File: src/rtl/tx_pkg.sv
// tx_pkg: shared FSM states and frame constants for the serial transmitter.
package tx_pkg;
    typedef enum logic [1:0] {IDLE, START, DATA, STOP} state_t;
    localparam int CLKS_PER_BIT_DEF = 868;
    localparam int DATA_BITS = 8;
    localparam logic IDLE_LEVEL = 1'b1;
endpackage

File: src/rtl/tx_baud_counter.sv
// tx_baud_counter: modulo-CLKS_PER_BIT bit timer with a synchronous clear and one-cycle bit_done.
module tx_baud_counter #(
    parameter int CLKS_PER_BIT = 868
) (
    input  logic clk,
    input  logic reset,
    input  logic clear,
    output logic bit_done
);
    localparam int W = $clog2(CLKS_PER_BIT);
    logic [W-1:0] count;
    assign bit_done = !clear && count == W'(CLKS_PER_BIT - 1);
    always_ff @(posedge clk) begin
        if (!reset || clear || bit_done) count <= '0;
        else count <= count + 1'b1;
    end
endmodule

File: src/rtl/transmitter.sv
// transmitter: 8N1 serial transmitter with start strobe, registered tx and free flag.
module transmitter
    import tx_pkg::*;
#(
    parameter int CLKS_PER_BIT = CLKS_PER_BIT_DEF
) (
    input  logic       clk,
    input  logic       reset,
    input  logic [7:0] din,
    input  logic       tr_start,
    output logic       tr_free,
    output logic       tx
);
    state_t state, next_state;
    logic [7:0] shift, next_shift;
    logic [2:0] idx, next_idx;
    logic bit_done, next_tx;
    tx_baud_counter #(.CLKS_PER_BIT(CLKS_PER_BIT)) baud (
        .clk(clk),
        .reset(reset),
        .clear(state == IDLE),
        .bit_done(bit_done)
    );
    always_comb begin
        next_state = state;
        next_shift = shift;
        next_idx = idx;
        case (state)
            IDLE: if (tr_start) begin
                next_state = START;
                next_shift = din;
            end
            START: if (bit_done) begin
                next_state = DATA;
                next_idx = '0;
            end
            DATA: if (bit_done) begin
                next_shift = shift >> 1;
                next_idx = idx + 1'b1;
                next_state = idx == 3'(DATA_BITS - 1) ? STOP : DATA;
            end
            default: if (bit_done) next_state = IDLE;
        endcase
        // tx is computed from the next state so the registered line lines up with the state change
        next_tx = next_state == START ? 1'b0 : next_state == DATA ? next_shift[0] : IDLE_LEVEL;
    end
    always_ff @(posedge clk) begin
        if (!reset) begin
            state <= IDLE;
            shift <= '0;
            idx <= '0;
            tx <= IDLE_LEVEL;
            tr_free <= 1'b1;
        end else begin
            state <= next_state;
            shift <= next_shift;
            idx <= next_idx;
            tx <= next_tx;
            tr_free <= next_state == IDLE;
        end
    end
endmodule

File: config.mk
export PLATFORM = ihp-sg13g2
export DESIGN_NAME = transmitter
export DESIGN_NICKNAME = d
export VERILOG_FILES = /design/src/rtl/tx_pkg.sv /design/src/rtl/tx_baud_counter.sv /design/src/rtl/transmitter.sv
export SDC_FILE = /design/constraint.sdc
export NUM_CORES = 1
export LEC_CHECK = 0
export BUFFER_PORTS_ARGS = -buffer_cell sg13g2_buf_2
export CAP_MARGIN = 10
export CORE_AREA = 20 20 83 86
export CTS_CLUSTER_DIAMETER = 60
export CTS_CLUSTER_SIZE = 5
export DETAILED_ROUTE_END_ITERATION = 8
export DIE_AREA = 0 0 103 106
export PLACE_DENSITY = 0.84
export SYNTH_ARGS = -nofsm -noshare
export SYNTH_HDL_FRONTEND = slang
export SYNTH_SLANG_ARGS = --single-unit
File: constraint.sdc
create_clock -name clk -period 3.2 [get_ports clk]
set_input_delay 0.48 -clock clk [delete_from_list [all_inputs] [get_ports clk]]
set_output_delay 0.48 -clock clk [all_outputs]
set_load 0.01 [all_outputs]
==> results.yml, run 1 <==
synthesis:
  synth_area_um2: 2370
  synth_cells: 146
  ys_seq_elements: 25
  synth_top_area_share: 0.516
  yosysTopAreaCell: "dfrbpq_1"
  synth.avg_cell_area_um2: 16.3
  synthesis.yosys.warnings: 1
  ys_seq_area_frac: 0.516
  ys_types: 26
  post_synth_main_area_contributors: "dfrbpq_1 (52%), nand2_1 (5.8%), nor2_1 (5.5%)"
setup_path:
  required_ps: 3270
  worst-setup-path-type: "reg -> reg"
  setup.reg_to_reg.worst_slack_ps: 1750
  rr_endpoint: "shift[4]"
  cp_launch_type: "flip-flop"
  timing.critical_path.to: "shift[4]"
  arrival_ps: 1510
  setup.worst_path.end_class: "flip-flop"
  critical_path.max_fanout: 8
  reg2reg_from: "baud.count[0]"
  rr_worst_depth: 5
  timing.critical_path.from: "baud.count[0]"
sta:
  time_the_worst_path_needs_with_i_o_delays_and_setup_ps: 1450
  final-max-slew-violation-count: 0
  timing_worst_slew_pin_value_ps: 479
  timing.clock.skew_ps: 14.3
  maxSlewHeadroom: 0.809
  setup_repair_after_global_routing_missed_its_margin: "false"
  max_freq_mhz: 692
  number_of_max_fanout_violations_in_the_final_report: 0
  timing.final.ws_setup_ps: 1750
  setup-violations-final: 0
  timing.final.crit_share: 0.452
  final_count_of_hold_timing_violations: 0
  fin_tns_setup_ps: 0
grt:
  first_global_vias: 1027
  overflow: 0
  global_route_wire_length_before_repair_um: 6000
  track_usage: 0.0500
  grt_max_degree: 9
  initial_antenna_violation_count: 0
run_status:
  outcome: "complete, no violations"
floorplanning:
  core_region_area_um2: 3770
  ioPinCount: 13
  num_rows: 16
  well_tap_count: 0
  die-height_um: 106
  die_width_um: 103
  fp.dieArea_um2: 10900
  start_util: 0.629
clock_network:
  cts_hold_repair.buffers: 0
  cts_sinks: 25
  htree_num_levels: 2
  cts_setup_buffers: 0
  clk-insertion-delay-late_ps: 210
  clock_buffer_count_from_cts: 5
  cts_tree: "built"
  clkTransAtPathRegs_ps: 80
  clock_path_buffers: 2
  cts_resized: 0
  cts_root_buf: "buf_2"
pwr:
  power_density_nw_per_um2: 209
  power.switching_fraction: 0.157
  p_comb_frac: 0.058
  p_leak_uw: 0.0755
  power.ir.vdd_worst_v: 0.00290
  power.clock.fraction: 0.176
  cellInternalPower_uw: 475
  p_sw_uw: 88.6
  seqPwrFrac: 0.766
route:
  avgViaCountPerCell: 5.59
  route.antenna.remaining_nets: 0
  total_length_of_routed_wires_um: 3590
  drt_iter0_drc: 51
  detail_route.first_pass.iterations: 4
  routed-via-count: 1067
  wl_per_cell_um: 18.8
  post-route-drc-count: 0
place:
  port_buffers: 12
  half_perimeter_wire_length_of_the_detailed_placement_result_um: 2810
  place_congestion: 0.462
  dp_worst_setup_slack_ps: 1780
worst_hold_path:
  timing.hold.worst.class: "reg -> reg"
finish:
  nFillCells: 189
  antenna_cells: 0
  post_route_cells_drive_above_1_share: 0.110
  combined_area_of_the_multi_input_logic_cells_um2: 1040
  final-seq-area_um2: 1220
  post_route_core_utilization: 0.714
  syn2layout_area_growth_pct: 13.5
  nets: 201
flow_run:
  drv.max_cap_violation_count: 0
==> layout by cell type, fill, tap and decap left out <==
cell      Yosys  layout
a21o_1        1       1
a21oi_1      12      12
a221oi_1      1       1
a22oi_1       8       8
and2_1        5       5
and4_1        2       2
buf_1         3       7
buf_2         0      17
dfrbpq_1     25      25
inv_1         5       8
mux2_2        1       1
nand2_1      19      19
nand2b_1      2       2
nand3_1       6       6
nand3b_1      1       1
nand4_1       2       2
nor2_1       18      18
nor2_2        1       1
nor2b_1       2       2
nor3_1        4       4
nor3_2        2       2
o21ai_1      13      13
tiehi         1      25
xnor2_1       4       4
xor2_1        5       5
==> worst max-delay path, cell delays in order, from the launching register on <==
cell,delay [ps]
dfrbpq_1,250
and4_1,190
nand4_1,420
nor2_2,250
a22oi_1,100
a21oi_1,90
==> power by group through the flow <==
| stage | registers [uW] | clock network [uW] | logic, uW |
|---|---|---|---|
| finish | 432 | 99.3 | 32.7 |
| global route | 431 | 115 | 37.0 |
| CTS | 432 | 103 | 32.0 |
| detailed placement | 441 | 0 | 31.8 |
| global placement | 440 | 0 | 31.1 |
| floorplan | 440 | 0 | 22.1 |
==> sequential cells by signal, summed over array words and instances (netlist names) <==
signal / count
baud.count: 10
idx: 3
shift: 8
state: 2
tx: 1
tr_free: 1
==> routing by layer <==
metal / track usage / routed length (um) / part of all wire / up-vias
Metal1: - / - / - / 582
Metal4: 0 / 74 / 0.021 / 0
Metal3: 0.0678 / 1350 / 0.38 / 16
Metal5: 0 / 0 / 0 / -
Metal2: 0.144 / 2160 / 0.60 / 469
==> per-stage QoR <==
step,total power (uW),instance area [um^2],instances,hold slack [ps]
6_report,564,2690,191,315
4_1_cts,567,2690,191,314
3_5_place_dp,473,2630,183,293
3_3_place_gp,471,2630,183,290
2_1_floorplan,462,2550,170,278
5_1_grt,583,2690,191,343
==> worst min-delay path by stage <==
stage | endpoint | slack [ps] | startpoint | depth (start not counted)
3_5_place_dp | shift[6] | 290 | shift[6] | 2
5_1_grt | shift[5] | 340 | shift[5] | 2
3_3_place_gp | shift[6] | 290 | shift[6] | 2
6_report | shift[6] | 310 | shift[6] | 2
2_1_floorplan | shift[2] | 280 | shift[2] | 2
4_1_cts | shift[6] | 310 | shift[6] | 2
==> final cells by class <==
class	instances	area share
flip-flops and latches	25	0.455
multi-input cells	109	0.386
tie cells	25	0.0673
repair buffers	19	0.0593
clock buffers	5	0.0168
inverters	5	0.0101
clock inverters	3	0.00606
==> Yosys cell counts (all sizes together) <==
cell and number:
a21o 1, a21oi 12, a221oi 1, a22oi 8, and2 5, and4 2
buf 6, dfrbpq 25, inv 5, mux2 1, nand2 19, nand2b 2
nand3 6, nand3b 1, nand4 2, nor2 19, nor2b 2, nor3 6
o21ai 13, tiehi 1, xnor2 4, xor2 5
==> cells by family after synthesis <==
kind of cell / Yosys count / synth area share
muxes: 1 / 0.00841
buffers and inverters: 11 / 0.0428
and+or+nand+nor: 64 / 0.231
AOI/OAI and AO/OA: 35 / 0.144
DFF: 25 / 0.516
xor gates and xnor gates: 9 / 0.0551
other: 1 / 0.00306
Power figures use the tool's default switching activity.
==> inputs of run 2 (changes only) <==
--- a/config.mk
+++ b/config.mk
@@ -7,12 +7,12 @@
 export LEC_CHECK = 0
 export BUFFER_PORTS_ARGS = -buffer_cell sg13g2_buf_2
 export CAP_MARGIN = 10
-export CORE_AREA = 20 20 83 86
+export CORE_MARGIN = 20
+export CORE_UTILIZATION = 58
 export CTS_CLUSTER_DIAMETER = 60
 export CTS_CLUSTER_SIZE = 5
 export DETAILED_ROUTE_END_ITERATION = 8
-export DIE_AREA = 0 0 103 106
-export PLACE_DENSITY = 0.84
+export PLACE_DENSITY = 0.81
 export SYNTH_ARGS = -nofsm -noshare
 export SYNTH_HDL_FRONTEND = slang
 export SYNTH_SLANG_ARGS = --single-unit
==> constraint.sdc (replaced) <==
create_clock -name clk -period 1.5 [get_ports clk]
set_input_delay 0.225 -clock clk [delete_from_list [all_inputs] [get_ports clk]]
set_output_delay 0.225 -clock clk [all_outputs]
set_load 0.01 [all_outputs]
==> results.yml, run 2 (synthesis results as in run 1) <==
clock_network:
  clock_path_buffers: 2
  cts_tree: "built"
  clkTransAtPathRegs_ps: 80
  cts_hold_repair.buffers: 0
  clk-insertion-delay-late_ps: 210
  cts_setup_buffers: 0
  htree_num_levels: 2
  clock_buffer_count_from_cts: 5
  cts_root_buf: "buf_2"
  cts_resized: 0
  cts_sinks: 25
sta:
  finalHoldWorstSlack_ps: 217
  final_count_of_hold_timing_violations: 0
  maxSlewHeadroom: 0.880
  time_the_worst_path_needs_with_i_o_delays_and_setup_ps: 1260
  timing.clock.skew_ps: 11.9
  timing.final.crit_share: 0.840
  timing.final.ws_setup_ps: 240
  setup-violations-final: 0
  number_of_max_fanout_violations_in_the_final_report: 0
  final-max-slew-violation-count: 0
  fin_tns_setup_ps: 0
  timing_worst_slew_pin_value_ps: 301
  setup_repair_after_global_routing_missed_its_margin: "false"
  max_freq_mhz: 794
floorplanning:
  die_width_um: 104
  ioPinCount: 13
  core_region_area_um2: 3830
  die-height_um: 104
  well_tap_count: 0
  fp.dieArea_um2: 10800
  start_util: 0.619
  num_rows: 16
setup_path:
  cpPeakStageDelay_ps: 250
  worstPathCellList: "and4_1 > nand4_1 > buf_1 > nor2_2 > a22oi_1 > a21oi_1"
  cp_launch_type: "flip-flop"
  worstPathBufferInverterCount: 1
  setup.worst_path.end_class: "flip-flop"
  path_delay_family: "simple AND/OR/NAND/NOR gates"
  required_ps: 1570
  critical_path.max_fanout: 8
  crit_slowest_cell: "dfrbpq_1"
  arrival_ps: 1330
  worst-setup-path-type: "reg -> reg"
grt:
  initial_antenna_violation_count: 0
  overflow: 0
  global_route_wire_length_before_repair_um: 5930
  grt_max_degree: 9
  first_global_vias: 1014
  track_usage: 0.0507
place:
  dp_worst_setup_slack_ps: 269
  half_perimeter_wire_length_of_the_detailed_placement_result_um: 2850
  port_buffers: 12
  place_congestion: 0.453
finish:
  syn2layout_area_growth_pct: 13.5
  antenna_cells: 0
  nets: 201
  layout.cells.most_common_list: "dfrbpq_1 (25), tiehi (25), nand2_1 (19), nor2_1 (18), buf_2 (17)"
  post_route_cells_drive_above_1_share: 0.110
  largest-register: "baud.count"
  leading_registers_by_flop_count: "baud.count: 10 flops, shift: 8 flops, idx: 3 flops"
  post_route_core_utilization: 0.703
  largest_register_ff_count: 10
route:
  post-route-drc-count: 0
  total_length_of_routed_wires_um: 3630
  drt_iter0_drc: 44
  avgViaCountPerCell: 5.57
  route.antenna.remaining_nets: 0
  routed-via-count: 1064
  route.layer.metal2.wl_um: 2140
  detail_route.first_pass.iterations: 4
  wl_per_cell_um: 19.0
  metal4_wirelength_um: 89
  maxUsedRoutingLayer: "Metal4"
  metal3WireLength_um: 1400
pwr:
  power.ir.vdd_worst_v: 0.00231
  p_leak_uw: 0.0810
  report.power.total_uw: 1200
  power_density_nw_per_um2: 446
worst_hold_path:
  timing.hold.worst.class: "in -> reg"
run_status:
  outcome: "complete, no violations"
flow_run:
  drv.max_cap_violation_count: 0
## run 2: cell counts in the layout (fill, tap and decap cells not counted)
No cell type changed its count.
## run 2: through the flow
step	area [um^2]	cells
after floorplan	2550	170
after global placement	2630	183
after detailed placement	2630	183
after CTS	2690	191
after global routing	2690	191
final	2690	191
## run 2: area by class of cell
cell class / instances / area [um^2]
clock buffer: 5 / 45.4
clock inverter: 3 / 16.3
fill: 183 / 1140
inverter: 5 / 27.2
multi-input combinational: 109 / 1040
sequential: 25 / 1220
tie: 25 / 181
timing repair buffer: 19 / 160
## run 2: path summary, 6_finish.rpt
path / startpoint / end / slack [ps] / depth (start not counted)
max: baud.count[1] / shift[6] / 240 / 6
min: reset / shift[7] / 220 / 2
min reg2reg: shift[3] / shift[3] / 310 / 2
max reg2reg: baud.count[1] / shift[6] / 240 / 6
## run 2: report_power, final
group	switching [uW]	internal, uW	total (uW)
clock	138	73.0	211
sequential	8.97	914	923
combinational	41.1	26.7	67.8
total	188	1010	1200
## run 2: routing by layer
metal / global-route usage / vias to the layer above
Metal5: 0 / -
Metal4: 0 / 0
Metal3: 0.0673 / 18
Metal2: 0.147 / 464
Metal1: - / 582
==> inputs of run 3 (changes only) <==
--- a/config.mk
+++ b/config.mk
@@ -5,6 +5,7 @@
 export SDC_FILE = /design/constraint.sdc
 export NUM_CORES = 1
 export LEC_CHECK = 0
+export ABC_AREA = 1
 export BUFFER_PORTS_ARGS = -buffer_cell sg13g2_buf_2
 export CAP_MARGIN = 10
 export CORE_MARGIN = 20
==> constraint.sdc (replaced) <==
create_clock -name clk -period 1.25 [get_ports clk]
set_input_delay 0.1875 -clock clk [delete_from_list [all_inputs] [get_ports clk]]
set_output_delay 0.1875 -clock clk [all_outputs]
set_load 0.01 [all_outputs]
==> results.yml, run 3 <==
route:
  route.antenna.remaining_nets: 0
  drt_iter0_drc: 81
  total_length_of_routed_wires_um: 3820
  post-route-drc-count: 0
  routed-via-count: 1122
  wl_per_cell_um: 18.6
  detail_route.first_pass.iterations: 4
  avgViaCountPerCell: 5.47
finish:
  largest-register: "baud.count"
  post_route_cells_drive_above_1_share: 0.200
  layout.cells.most_common_list: "tiehi (25), dfrbpq_1 (24), nand2_1 (23), nor2_1 (22), inv_1 (19)"
  antenna_cells: 0
  largest_register_ff_count: 10
  leading_registers_by_flop_count: "baud.count: 10 flops, shift: 8 flops, idx: 3 flops"
  syn2layout_area_growth_pct: 16.4
  most_common_library_cell_in_the_layout_ignoring_fill_and_taps: "tiehi"
  nets: 215
  post_layout_nonfiller_instances: 205
synthesis:
  ys_seq_elements: 25
  yosys.area_share.simple: 0.322
  synth_mux_area_frac: 0
  synth_compound_area_frac: 0.0959
  post-synth-top-count-cell: "dfrbpq_1"
  ys_seq_area_frac: 0.523
  synth_cells: 155
  synth.avg_cell_area_um2: 15.1
  synthesis.yosys.warnings: 1
  synth_top_area_share: 0.523
  synth_commonest_cells: "dfrbpq_1 (25), nand2_1 (23), nor2_1 (22), inv_1 (16), nor3_1 (13)"
  ys_types: 20
  yosysTopAreaCell: "dfrbpq_1"
  ys.flop_type: "dfrbpq_1"
  synth-xor-area-share: 0
  synth_area_um2: 2340
  post_synth_main_area_contributors: "dfrbpq_1 (52%), nand2_1 (7.1%), nor2_1 (6.8%)"
  combinational_family_with_the_most_area_after_synthesis: "simple AND/OR/NAND/NOR gates"
sta:
  timing.final.crit_share: 0.939
  setup-violations-final: 0
  timing.final.ws_setup_ps: 76.5
  max_freq_mhz: 852
  maxSlewHeadroom: 0.921
  timing_worst_slew_pin_value_ps: 197
  time_the_worst_path_needs_with_i_o_delays_and_setup_ps: 1170
  timing.clock.skew_ps: 5.32
  final-max-slew-violation-count: 0
  number_of_max_fanout_violations_in_the_final_report: 0
  final_count_of_hold_timing_violations: 0
setup_path:
  worstPathCellList: "nand2_1 > nor3_1 > nand2_1 > nor2_1 > a22oi_1 > a21oi_1"
  worstPathBufferInverterCount: 0
  cp.depth: 6
  crit_path_frequent_cell: "nand2_1"
  reg2reg_from: "baud.count[9]"
  path_delay_family: "simple AND/OR/NAND/NOR gates"
  crit_slowest_cell: "dfrbpq_1"
  timing.critical_path.to: "shift[4]"
  rr_worst_depth: 6
  cp_launch_type: "flip-flop"
  cpPeakStageDelay_ps: 240
  required_ps: 1330
  timing.critical_path.from: "baud.count[9]"
  setup.worst_path.end_class: "flip-flop"
  critical_path.max_fanout: 4
  worst-setup-path-type: "reg -> reg"
  rr_endpoint: "shift[4]"
  setup.reg_to_reg.worst_slack_ps: 80
  arrival_ps: 1250
floorplanning:
  start_util: 0.611
  fp.dieArea_um2: 10700
  die-height_um: 104
  die_width_um: 104
  well_tap_count: 0
  ioPinCount: 13
  num_rows: 16
  core_region_area_um2: 3830
pwr:
  power_density_nw_per_um2: 555
  power.ir.vdd_worst_v: 0.00815
  report.power.total_uw: 1510
  p_leak_uw: 0.0784
place:
  place_congestion: 0.490
  half_perimeter_wire_length_of_the_detailed_placement_result_um: 2940
  dp_worst_setup_slack_ps: 130
  number_of_cells_in_the_design_after_placement: 193
  port_buffers: 12
clock_network:
  clock_buffer_count_from_cts: 5
  htree_num_levels: 2
  cts_hold_repair.buffers: 0
  cts_sinks: 25
  clk-insertion-delay-late_ps: 200
  clock_path_buffers: 2
  cts_root_buf: "buf_2"
  cts_tree: "built"
  clkTransAtPathRegs_ps: 70
grt:
  overflow: 0
  global_route_wire_length_before_repair_um: 6050
  first_global_vias: 1104
  track_usage: 0.0516
  grt_max_degree: 9
  initial_antenna_violation_count: 0
worst_hold_path:
  timing.hold.worst.class: "in -> reg"
  min_delay_path_depth: 2
flow_run:
  drv.max_cap_violation_count: 0
run_status:
  outcome: "complete, no violations"
## run 3: timing repair
action,CTS,global route
gates resized for setup,0,1
setup buffers,0,4
setup endpoints to repair,0,1
## run 3: kinds of logic after synthesis
group,Yosys count
other cells,1
buf+inv,21
compound gates,23
simple gates,85
flops,25
## run 3: layer usage
metal,GRT usage,vias up,wire (um)
Metal3,0.0743,50,1550
Metal1,-,597,-
Metal4,0.00412,0,261
Metal5,0,-,0
Metal2,0.137,475,2010
## run 3: worst min-delay path by stage
stage,startpoint,slack [ps],end
final,reset,160,state[1]
after global routing,reset,140,state[1]
after CTS,reset,150,state[1]
after detailed placement,baud.count[0],270,baud.count[0]
after global placement,baud.count[0],270,baud.count[0]
after floorplan,baud.count[0],260,baud.count[0]
## run 3: through the flow
| step | setup TNS (ps) | utilization | instance area [um^2] | hold WS (ps) |
|---|---|---|---|---|
| after floorplan | 0 | - | 2520 | 257 |
| after global placement | 0 | 0.688 | 2630 | 272 |
| after detailed placement | 0 | 0.688 | 2630 | 272 |
| after CTS | 0 | 0.704 | 2700 | 153 |
| after global routing | -41.6 | 0.712 | 2730 | 139 |
| final | 0 | 0.712 | 2730 | 164 |
## run 3: area by class of cell
cell class,instances,area (um^2)
inverter,20,116
timing repair buffer,19,161
tie,25,181
sequential,25,1230
fill,186,1100
multi-input combinational,108,980
clock inverter,3,16.3
clock buffer,5,45.4
## run 3: report_power, final
group | total (uW) | switching [uW] | internal (uW)
Clock | 244 | 157 | 87.5
Sequential | 1140 | 15.2 | 1120
Combinational | 133 | 79.5 | 53.2
